## config.mk

```make
export PLATFORM = asap7
export DESIGN_NAME = ex_mem_stage
export DESIGN_NICKNAME = d
export VERILOG_FILES = /design/src/rtl/cpu_types_pkg.sv /design/src/rtl/sat_counter.sv /design/src/rtl/ex_mem_stage.sv
export SDC_FILE = /design/constraint.sdc
export NUM_CORES = 1
export LEC_CHECK = 0
export BUFFER_PORTS_ARGS = -buffer_cell BUFx2_ASAP7_75t_R
export CORE_AREA = 1 1 14 14.2
export CORNER = BC
export DETAILED_ROUTE_END_ITERATION = 7
export DIE_AREA = 0 0 15 15.2
export HOLD_SLACK_MARGIN = 10.0
export PLACE_DENSITY = 0.83
export SYNTH_ARGS = -nofsm -noshare
export SYNTH_HDL_FRONTEND = slang
export SYNTH_SLANG_ARGS = --single-unit
```

## constraint.sdc

```tcl
# times in ps, capacitances in fF
create_clock -name CLK -period 490 [get_ports CLK]
set_input_delay 98 -clock CLK [delete_from_list [all_inputs] [get_ports CLK]]
set_output_delay 98 -clock CLK [all_outputs]
set_load 2 [all_outputs]
```

## src/rtl/cpu_types_pkg.sv

```systemverilog
// Shared CPU datapath types and the EX/MEM memory-controller state encoding.
package cpu_types_pkg;

    localparam int unsigned WORD_W = 32;
    localparam int unsigned REG_W  = 5;

    typedef logic [WORD_W-1:0] word_t;
    typedef logic [REG_W-1:0]  regbits_t;

    typedef enum logic [1:0] {
        MEM_IDLE   = 2'd0,
        MEM_WAIT   = 2'd1,
        MEM_HALTED = 2'd2
    } memstate_t;

endpackage

```

## src/rtl/sat_counter.sv

```systemverilog
// Saturating up-counter for performance statistics.
module sat_counter #(
    parameter int unsigned WIDTH = 16
) (
    input  logic             clk,
    input  logic             rst_n,
    input  logic             inc,
    output logic [WIDTH-1:0] count
);

    // Count qualified cycles, sticking at all-ones.
    always_ff @(posedge clk or negedge rst_n) begin
        if (!rst_n) begin
            count <= '0;
        end else if (inc && (count != '1)) begin
            count <= count + 1'b1;
        end
    end

endmodule

```

## src/rtl/ex_mem_stage.sv

```systemverilog
// EX/MEM pipeline register with dcache request control, sticky halt and
// a saturating memory-stall cycle counter.
module ex_mem_stage
    import cpu_types_pkg::*;
#(
    parameter int unsigned CNT_W = 16
) (
    input  logic             CLK,
    input  logic             nRST,
    input  logic             exW,
    input  logic             exRST,
    input  logic             excuDRE,
    input  logic             excuDWE,
    input  logic             excuHALT,
    input  logic             exdatomic,
    input  logic             exMemToReg,
    input  logic             exWEN,
    input  logic             exJALflag,
    input  word_t            exaluout,
    input  word_t            exrdat2,
    input  regbits_t         exwsel,
    input  word_t            exiaddr,
    input  logic             dhit,
    output logic             memMemToReg,
    output logic             memWEN,
    output logic             memJALflag,
    output word_t            memaluout,
    output word_t            memiaddr,
    output regbits_t         memwsel,
    output logic             dREN,
    output logic             dWEN,
    output logic             datomic,
    output word_t            daddr,
    output word_t            dstore,
    output logic             mem_stall,
    output logic             halt,
    output logic [CNT_W-1:0] stall_cnt
);

    memstate_t state;
    logic      lat_dre;
    logic      lat_dwe;
    logic      lat_atomic;
    logic      cap;
    logic      load_op;

    // A flushed capture is a bubble, so it can never start an access or halt.
    always_comb begin
        halt      = (state == MEM_HALTED);
        mem_stall = (state == MEM_WAIT) && !dhit;
        cap       = exW && !mem_stall && !halt;
        load_op   = cap && !exRST;
        dREN      = (state == MEM_WAIT) && lat_dre;
        dWEN      = (state == MEM_WAIT) && lat_dwe;
        datomic   = (state == MEM_WAIT) && lat_atomic;
        daddr     = memaluout;
    end

    // Pipeline register: load EX values or a bubble on capture, else hold.
    always_ff @(posedge CLK or negedge nRST) begin
        if (!nRST) begin
            memMemToReg <= 1'b0;
            memWEN      <= 1'b0;
            memJALflag  <= 1'b0;
            memaluout   <= '0;
            memiaddr    <= '0;
            memwsel     <= '0;
            dstore      <= '0;
            lat_dre     <= 1'b0;
            lat_dwe     <= 1'b0;
            lat_atomic  <= 1'b0;
        end else if (cap) begin
            memMemToReg <= exRST ? 1'b0 : exMemToReg;
            memWEN      <= exRST ? 1'b0 : exWEN;
            memJALflag  <= exRST ? 1'b0 : exJALflag;
            memaluout   <= exRST ? '0 : exaluout;
            memiaddr    <= exRST ? '0 : exiaddr;
            memwsel     <= exRST ? '0 : exwsel;
            dstore      <= exRST ? '0 : exrdat2;
            lat_dre     <= exRST ? 1'b0 : excuDRE;
            lat_dwe     <= exRST ? 1'b0 : excuDWE;
            lat_atomic  <= exRST ? 1'b0 : exdatomic;
        end
    end

    // Request FSM: the next state follows whatever is captured, which covers
    // IDLE->WAIT, WAIT->WAIT back-to-back and WAIT->HALTED on the dhit edge.
    always_ff @(posedge CLK or negedge nRST) begin
        if (!nRST) begin
            state <= MEM_IDLE;
        end else if (cap) begin
            if (load_op && (excuDRE || excuDWE)) begin
                state <= MEM_WAIT;
            end else if (load_op && excuHALT) begin
                state <= MEM_HALTED;
            end else begin
                state <= MEM_IDLE;
            end
        end else if ((state == MEM_WAIT) && dhit) begin
            state <= MEM_IDLE;
        end
    end

    sat_counter #(.WIDTH(CNT_W)) u_stall_cnt (
        .clk   (CLK),
        .rst_n (nRST),
        .inc   (mem_stall),
        .count (stall_cnt)
    );

    a_no_rw_capture : assert property (@(posedge CLK) disable iff (!nRST)
        load_op |-> !(excuDRE && excuDWE));

    a_no_dual_request : assert property (@(posedge CLK) disable iff (!nRST)
        !(dREN && dWEN));

endmodule

```

==> impl_metrics.ini, run 1 <==
[outcome]
run_status = finished, final reports clean

[timing]
layout_setup_ws_ps = 158
worst_slew_pin_tran_ps = 201
post-route-period-util_pct = 67.7
max_freq_mhz = 3020
finalMaxSlewViolations = 0
finalSetupViolCount = 0
slew_headroom_pct = 37.3
post-route-min-period_ps = 332
finalSetupTns_ps = 0
clock_skew_ps = 4.63
finalHoldViolCount = 0
grt_setup_unrepaired = false

[synthesis]
ys_async_sr_fraction_pct = 100
synthDominantCellAreaShare_pct = 55.1
synth.most_common_cell = INVx1
synth_commonest_cells = INVx1 (128), DFFASRHQNx1 (125), AO21x1 (108)
netlist_area_um2 = 86.0
netlist-cell-type-count = 27
synth-seq-cells = 125
syn_avg_cell_area_um2 = 0.142
synth_warnings = 1
number_of_standard_cells_after_synthesis = 607
synthTopCellsByArea = DFFASRHQNx1 (55%), AND4x1 (13%), AO21x1 (11%)
post-synth-top-area-cell = DFFASRHQNx1
ys_dominant_reg_cell = DFFASRHQNx1
yosysSeqAreaShare_pct = 55.1

[routing]
drt_drc_violations_left = 0
first_iter_violations = 268
drt_pre_antenna_iters = 4
detail_route.vias_per_cell = 6.76
ant_nets = 0
vias = 7129
drt-wirelength-per-cell_um = 2.00
route.final.wire_length_um = 2110

[clock_network]
register_clock_pin_slew_on_the_reported_worst_setup_and_hold_paths_ps = 11
clk-insertion-delay-late_ps = 61
htreeDepth = 4
cts_hold_repair.buffers = 0
cts_setup_buffers = 0
cts_max_path_buffers = 2
cts_repair_resize_count = 0
cts_made_buffers = 17
cts_root_buffer = BUFx4
clock_tree_from_tritoncts = done
cts_sink_cnt = 125

[power_and_ir_drop]
comb_power_share_pct = 42.7
power_share_of_the_clock_group_pct = 23.7
p_sw_uw = 691
power.internal_mw = 1.23
switching_portion_of_total_power_pct = 35.9
vdd.ir_drop.worst_mv = 4.45
power.total_mw = 1.92
power_density_nw_per_um2 = 16800
pwr-share-seq_pct = 33.6
p_leak_nw = 53.0

[cells_and_area]
post_route_cells_drive_above_1_share_pct = 33.8
ff_latch_area_um2 = 47.4
layout.filler_cells = 859
design.final.nets = 1059
non_filler_instance_count_after_layout = 1055
multi_input_area_um2 = 26.9
areaGrowthSynthToFinish_pct = 33.1
antennaDiodeCount = 0
final_core_util_pct = 68.1

[global_routing]
grt_start_max_net_pins = 93
grt.total_usage_pct = 11.1
globalRoutem3Util_pct = 20.6
grt_pass1_vias = 6637
global_route.peak_usage_layer = M2
use_m2_pct = 24.2
grt_pass1_wl_um = 3280
globalRoutem4Util_pct = 4.76
grt_overflow = 0

[floorplanning]
row_count = 48
die_width_um = 15
initial_utilization_pct = 51.2
die_area_um2 = 228
pin_count = 270
dieHeight_um = 15.2
floorplan.core_area_um2 = 168

[worst_setup_path]
critPathMaxStageDelay_ps = 60
reg2regPathDepth = 5
timing.critical_path.required_ps = 392
path_buf_inv = 3
path_depth = 4
crit_arrival_ps = 234
critical-path-slowest-cell = DFFASRHQNx1
crit_path_cells = INVx2 > OR3x2 > INVx1 > BUFx2
start_kind = register
critical_path.max_fanout = 37
worst_path_dominant_cell_family = flip-flops
crit_path_capture_type = primary output
setup.worst_path.class = reg2out

[placed_design]
hpwl_detailed_um = 1490
place_worst_setup_slack_ps = 175
place_inst = 1022
place.port_buffers = 269
final_replace_weighted_congestion = 0.579

[flow_run]
drv.max_cap_violation_count = 0

[worst_hold_path]
timing.hold.worst_path_depth = 1
hp-class = reg2reg
## final timing paths
kind,from,slack (ps),end
hold / removal,u_stall_cnt.count[15]$_DFFE_PN0P_,40,u_stall_cnt.count[15]$_DFFE_PN0P_
max in group asynchronous,nRST,317,daddr[4]$_DFFE_PN0P_
setup reg to reg,state[0]$_DFFE_PN0P_,175,dstore[21]$_DFFE_PN0P_
setup / recovery,state[1]$_DFFE_PN0P_,158,mem_stall
hold reg to reg,u_stall_cnt.count[15]$_DFFE_PN0P_,40,u_stall_cnt.count[15]$_DFFE_PN0P_
min in group asynchronous,nRST,46,daddr[23]$_DFFE_PN0P_
## power groups by stage
stage | Clock [mW] | Sequential, mW | Combinational, mW
6_report | 0.456 | 0.646 | 0.822
5_1_grt | 0.470 | 0.653 | 0.860
4_1_cts | 0.458 | 0.647 | 0.824
3_5_place_dp | 0 | 0.653 | 0.820
3_3_place_gp | 0 | 0.651 | 0.814
2_1_floorplan | 0 | 0.644 | 0.579
## layout by cell type, fill, tap and decap left out, types with 2 or more instances in the layout
cell | Yosys | final
AND4x1 | 107 | 107
AOI21x1 | 5 | 5
AO21x1 | 108 | 108
BUFx6f | 1 | 2
NOR2x1 | 2 | 2
INVx2 | 1 | 2
BUFx12 | 0 | 4
BUFx8 | 0 | 4
AND3x1 | 4 | 4
OA21x2 | 2 | 2
INVx1 | 128 | 127
BUFx3 | 2 | 5
OR3x1 | 11 | 10
INVx4 | 0 | 4
OR4x1 | 12 | 12
BUFx2 | 76 | 269
TIEHIx1 | 1 | 125
AND2x2 | 2 | 2
DFFASRHQNx1 | 125 | 125
XNOR2x1 | 4 | 4
XNOR2x2 | 7 | 7
BUFx10 | 0 | 16
## metal layers
layer / wire length [um] / vias to the layer above
M1: - / 2547
M2: 674 / 3732
M3: 945 / 682
M4: 321 / 168
M5: 171 / 0
M6: 0 / 0
M7: 0 / -
## stage by stage
stage | hold slack (ps) | cell area, um2
after floorplan | 37.8 | 91.4
after global placement | 39.2 | 109
after detailed placement | 40.4 | 109
after CTS | 40.5 | 114
after global routing | 42.0 | 114
final | 40.4 | 114
## cell type report
class / instances / share of cell area (%)
tap: 96 / 2.45
timing repair buffer: 276 / 18.0
sequential: 125 / 41.4
multi-input combinational: 272 / 23.5
clock inverter: 6 / 0.459
tie: 125 / 4.78
clock buffer: 26 / 4.43
inverter: 129 / 4.96
## cells by family after synthesis
family                    Yosys count  synth area share, %
buffers and inverters             209                 13.5
and+or+nand+nor                   143                 16.8
DFF                               125                 55.1
AOI/OAI and AO/OA                 118                 12.4
xor gates and xnor gates           11                 2.12
other                               1               0.0509
## sequential cells by signal, summed over array words and instances (netlist names)
| name | flops |
|---|---|
| memiaddr | 32 |
| lat_dre | 1 |
| state | 2 |
| dstore | 32 |
| daddr | 32 |
| memMemToReg | 1 |
| u_stall_cnt.count | 16 |
| memwsel | 5 |
| memJALflag | 1 |
| lat_atomic | 1 |
| lat_dwe | 1 |
| memWEN | 1 |
(Power assumes the default switching activity.)
==> inputs of run 2 (changes only) <==
CORE_AREA = 1 1 14.3 14.5   (was 1 1 14 14.2)
DIE_AREA = 0 0 15.3 15.5   (was 0 0 15 15.2)
PLACE_DENSITY = 0.8   (was 0.83)
clock period = 320 ps   (was 490 ps; I/O delays follow)
==> run 2 against run 1 <==
Net effect:
- global-route usage is 0.49 points lower
- final cell count is 0.57% higher
- final area is 0.25% higher
- largest power group unchanged
- critical endpoint unchanged
- combinational power is 56% higher
- clock power is 48% higher
- non-clock buffer count is 5 higher
- sequential share of layout area is 0.11 points lower
==> impl_metrics.ini, run 2 (same netlist as run 1, synthesis figures left out) <==
[clock_network]
cts_repair_resize_count = 0
htreeDepth = 4
register_clock_pin_slew_on_the_reported_worst_setup_and_hold_paths_ps = 11
cts_made_buffers = 17
cts_sink_cnt = 125
cts_root_buffer = BUFx4
clk-insertion-delay-late_ps = 61
cts_max_path_buffers = 2
clock_tree_from_tritoncts = done
cts_hold_repair.buffers = 0

[power_and_ir_drop]
switching_portion_of_total_power_pct = 35.4
comb_power_share_pct = 43.4
p_sw_mw = 1.04
power_density_nw_per_um2 = 25600
pwr-share-seq_pct = 33.6
p_leak_nw = 53.2
power.internal_mw = 1.90
power.total_mw = 2.94
vdd.ir_drop.worst_mv = 6.07
power_share_of_the_clock_group_pct = 23.0

[timing]
slew_headroom_pct = 18.3
worst_slew_pin_tran_ps = 262
grt_setup_unrepaired = false
finalSetupTns_ps = 0
finalHoldViolCount = 0
clock_skew_ps = 3.63
finalMaxSlewViolations = 0
finalSetupViolCount = 0
post-route-period-util_pct = 95.6
post-route-min-period_ps = 306
layout_setup_ws_ps = 13.9
max_freq_mhz = 3270

[routing]
route.final.wire_length_um = 2100
drt_pre_antenna_iters = 4
drt-wirelength-per-cell_um = 1.98
detail_route.vias_per_cell = 6.54
ant_nets = 0
vias = 6934
drt_drc_violations_left = 0
first_iter_violations = 218

[floorplanning]
die_area_um2 = 237
pin_count = 270
floorplan.core_area_um2 = 175
initial_utilization_pct = 49.1
dieHeight_um = 15.5
row_count = 49
die_width_um = 15.3

[placed_design]
hpwl_detailed_um = 1540
place.port_buffers = 269
place_inst = 1029
place_worst_setup_slack_ps = 65.6
final_replace_weighted_congestion = 0.567

[cells_and_area]
antennaDiodeCount = 0
top_library_cells_by_usage_in_the_layout_fill_and_taps_aside = BUFx2 (271), INVx1 (127), DFFASRHQNx1 (125), TIEHIx1 (125), AO21x1 (108)
mostFrequentLayoutCell = BUFx2
non_filler_instance_count_after_layout = 1061
areaGrowthSynthToFinish_pct = 33.4
design.final.nets = 1064
final_core_util_pct = 65.5
post_route_cells_drive_above_1_share_pct = 34.1

[flow_run]
drv.max_cap_violation_count = 0

[worst_setup_path]
timing.rr.start = state[0]$_DFFE_PN0P_
crit_path_start = state[0]$_DFFE_PN0P_
reg2regPathDepth = 5
crit_arrival_ps = 242
crit_path_capture_type = primary output
critical_path.max_fanout = 112
timing.critical_path.required_ps = 256
setup.worst_path.class = reg2out
slack_of_the_worst_reg_to_reg_path_ps = 48
start_kind = register

[global_routing]
grt_start_max_net_pins = 113
grt.total_usage_pct = 10.6
globalRoutem4Util_pct = 5.81
grt_pass1_vias = 6275
global_route.peak_usage_layer = M2
use_m2_pct = 23.9
globalRoutem3Util_pct = 18.5
grt_pass1_wl_um = 3230
grt_overflow = 0

[worst_hold_path]
hp-class = in2async

[outcome]
run_status = finished, final reports clean
==> run 2: cell count changes in the layout (fill, tap and decap cells not counted), moves of 2 or more <==
cell | previous run | this run
INVx4 | 4 | 1
BUFx2 | 269 | 271
BUFx6f | 2 | 6
BUFx3 | 5 | 7
==> run 2: worst paths after layout <==
kind,endpoint
setup / recovery,mem_stall
hold / removal,daddr[28]$_DFFE_PN0P_
setup reg to reg,dstore[3]$_DFFE_PN0P_
hold reg to reg,u_stall_cnt.count[15]$_DFFE_PN0P_
max in group asynchronous,memiaddr[2]$_DFFE_PN0P_
min in group CLK,state[0]$_DFFE_PN0P_
==> run 2: final cells by class <==
| type | instances | area (um2) |
|---|---|---|
| fill | 901 | 60.3 |
| sequential | 125 | 47.4 |
| multi-input combinational | 272 | 26.9 |
| timing repair buffer | 281 | 21.0 |
| inverter | 129 | 5.67 |
| tie | 125 | 5.47 |
| clock buffer | 28 | 5.16 |
| tap | 98 | 2.86 |
| clock inverter | 3 | 0.233 |
==> run 2: power groups by stage <==
stage                     logic [mW]  registers, mW  clock network (mW)
final                           1.28          0.986               0.675
after global routing            1.33          0.998               0.702
after CTS                       1.27          0.990               0.681
after detailed placement        1.26           1.00                   0
after global placement          1.26          0.995                   0
after floorplan                0.887          0.986                   0
==> run 2: per-layer routing <==
layer	vias to the layer above	routed length [um]	share of wire, %
M6	0	0	0
M3	601	913	43
M5	0	150	7.1
M4	147	359	17
M2	3630	680	32
M1	2556	-	-
M7	-	0	0
==> run 2: repair_timing <==
action / 4_1_cts / 5_1_grt
setup buffers: 0 / 1
endpoints found under the setup margin: 0 / 1
hold endpoints to repair: 0 / 0
==> run 2: metrics by stage <==
stage	area [um2]	hold slack [ps]
after floorplan	91.4	37.8
after global placement	109	39.2
after detailed placement	109	39.0
after CTS	115	13.6
after global routing	115	11.1
final	115	12.9
==> run 2: worst max-delay path, stage by stage (launching register included) <==
cell         delay, ps
DFFASRHQNx1         55
OR3x2               35
BUFx6f              25
INVx1               18
BUFx2               19
==> inputs of run 3 (changes only) <==
ABC_AREA = 1   (was not set)
CORE_AREA = 1 1 14 14.2   (was 1 1 14.3 14.5)
DIE_AREA = 0 0 15 15.2   (was 0 0 15.3 15.5)
PLACE_DENSITY = 0.81   (was 0.8)
==> run 3 against run 2 <==
Net effect:
- sequential share of layout area about the same
- power decreased by 41%
- first-iteration DRC count shrank 39%
- critical path depth down 1
- clock power up 2%
- clock-buffer cell count shrank 2
- die area shrank 3.9%
- combinational power decreased by 64%
- sequential power down 40%
- via count decreased by 9.5%
- sequential cell count is the same
- area after synthesis is 4.4% lower
- largest power group is now clock
==> impl_metrics.ini, run 3 <==
[outcome]
run_status = finished, final reports clean

[synthesis]
ys_async_sr_fraction_pct = 100
synth_commonest_cells = INVx1 (129), DFFASRHQNx1 (125), AO22x1 (98)
syn_avg_cell_area_um2 = 0.159
synth.most_common_cell = INVx1
post-synth-top-area-cell = DFFASRHQNx1
synthTopCellsByArea = DFFASRHQNx1 (58%), AO22x1 (16%), INVx1 (6.9%)
synth_warnings = 1
netlist_area_um2 = 82.1
yosysSeqAreaShare_pct = 57.7
synthDominantCellAreaShare_pct = 57.7
ys_dominant_reg_cell = DFFASRHQNx1
number_of_standard_cells_after_synthesis = 517
netlist-cell-type-count = 27
synth-seq-cells = 125

[timing]
slew_headroom_pct = 54.7
grt_setup_unrepaired = false
post-route-period-util_pct = 84.3
clock_skew_ps = 3.30
worst_slew_pin_tran_ps = 145
finalMaxSlewViolations = 0
max_freq_mhz = 3710
post-route-min-period_ps = 270
finalHoldViolCount = 0
finalSetupViolCount = 0
finalHoldWorstSlack_ps = 13.3
finalSetupTns_ps = 0

[floorplanning]
floorplan.core_area_um2 = 168
initial_utilization_pct = 48.9
dieHeight_um = 15.2
die_width_um = 15
pin_count = 270
die_area_um2 = 228
row_count = 48

[cells_and_area]
post_route_cells_drive_above_1_share_pct = 41.4
antennaDiodeCount = 0
mostFrequentLayoutCell = BUFx2
final_core_util_pct = 68.3
areaGrowthSynthToFinish_pct = 39.7
top_library_cells_by_usage_in_the_layout_fill_and_taps_aside = BUFx2 (308), INVx1 (129), DFFASRHQNx1 (125), TIEHIx1 (125), AO22x1 (98)
layout.filler_cells = 829
final_cell_area_um2 = 115
design.final.nets = 1033

[worst_setup_path]
timing.rr.start = u_stall_cnt.count[0]$_DFFE_PN0P_
critical_path.max_fanout = 7
crit_path_capture_type = primary output
start_kind = register
crit_arrival_ps = 206
timing.critical_path.required_ps = 256
crit_path_start = state[1]$_DFFE_PN0P_
setup.worst_path.class = reg2out

[power_and_ir_drop]
vdd.ir_drop.worst_mv = 5.20
p_leak_nw = 48.7
power.total_mw = 1.75
power_density_nw_per_um2 = 15200

[clock_network]
clock_tree_from_tritoncts = done
cts_max_path_buffers = 2
clk-insertion-delay-late_ps = 60
cts_sink_cnt = 125
register_clock_pin_slew_on_the_reported_worst_setup_and_hold_paths_ps = 11
cts_made_buffers = 17
htreeDepth = 4
cts_root_buffer = BUFx4

[routing]
ant_nets = 0
first_iter_violations = 133
drt-wirelength-per-cell_um = 1.93
drt_pre_antenna_iters = 4
route.final.wire_length_um = 1980
vias = 6276
detail_route.vias_per_cell = 6.10
drt_drc_violations_left = 0

[placed_design]
final_replace_weighted_congestion = 0.591
postPlaceCellArea_um2 = 106
hpwl_detailed_um = 1470
place.port_buffers = 269

[flow_run]
drv.max_cap_violation_count = 0

[global_routing]
grt_start_max_net_pins = 69
grt.total_usage_pct = 10.2
grt_pass1_wl_um = 2920
grt_pass1_vias = 5936
grt_overflow = 0

[worst_hold_path]
hold_start = exWEN
hp-class = in2reg
==> run 3: cell types whose count changed after synthesis, moves of 5 or more <==
cell,previous run,this run
BUFx2,76,51
NOR2x2,0,5
XNOR2x2,7,0
AO21x1,108,2
NAND2x1,1,23
AND4x1,107,0
AO22x2,0,10
AND2x2,2,8
OR3x1,11,0
OR4x1,12,0
XOR2x2,0,8
NOR2x1,2,25
AO22x1,0,98
==> run 3: final timing paths <==
check                                                     to  slack, ps  depth (start not counted)
setup / recovery                                   mem_stall         50                          3
hold / removal                            memWEN$_DFFE_PN0P_         13                          2
setup reg to reg            u_stall_cnt.count[0]$_DFFE_PN0P_         75                          6
hold reg to reg            u_stall_cnt.count[15]$_DFFE_PN0P_         42                          1
max in group asynchronous             memwsel[2]$_DFFE_PN0P_        215                          2
min in group asynchronous               daddr[9]$_DFFE_PN0P_         14                          1
==> run 3: per-stage QoR <==
stage          std cells  setup WS [ps]
3_5_place_dp         959           75.9
3_3_place_gp         959           78.4
2_1_floorplan        641            129
4_1_cts              991           48.2
6_report            1029           50.2
5_1_grt             1029           40.6
==> run 3: where the power goes <==
part	total (mW)	internal [mW]	switching, mW	leakage (nW)
registers	0.593	0.546	0.0471	13.7
logic	0.466	0.207	0.258	29.9
clock network	0.688	0.439	0.248	5.07
total	1.75	1.19	0.554	48.7
==> run 3: area by class of cell <==
class | count | area, um2 | share of cell area, %
Inverter | 131 | 5.77 | 5.03
Multi-Input combinational cell | 204 | 24.5 | 21.3
Tap cell | 96 | 2.80 | 2.44
Clock buffer | 26 | 4.97 | 4.33
Tie cell | 125 | 5.47 | 4.77
Clock inverter | 6 | 0.539 | 0.470
Sequential cell | 125 | 47.4 | 41.3
Timing Repair Buffer | 316 | 23.3 | 20.3
==> run 3: layer usage <==
metal / vias up / global-route usage, % / wire length (um)
M7: - / 0 / 0
M5: 0 / 5.98 / 171
M2: 3297 / 20.6 / 631
M6: 0 / 0 / 0
M1: 2292 / - / -
M3: 538 / 17.8 / 879
M4: 149 / 6.85 / 298
==> run 3: cell families (layout without fill, tap and decap cells) <==
kind of cell    after synthesis  count (layout)  synth area share (%)
buf+inv                     187             479                  12.4
flops                       125             125                  57.7
compound gates              122             122                  19.4
simple gates                 73              73                  8.68
xor+xnor                      9               9                  1.77
other cells                   1             125                0.0532
==> run 3: timing repair <==
| action | 4_1_cts | 5_1_grt |
|---|---|---|
| hold buffers | 0 | 38 |
| endpoints found under the hold margin | 0 | 38 |
| gates resized for setup | 0 | 0 |
| setup buffers | 0 | 0 |
==> run 3: worst max-delay path: stages (launching register included) <==
cell	delay, ps
DFFASRHQNx1	67
NAND3x2	40
INVx2	17
BUFx2	20
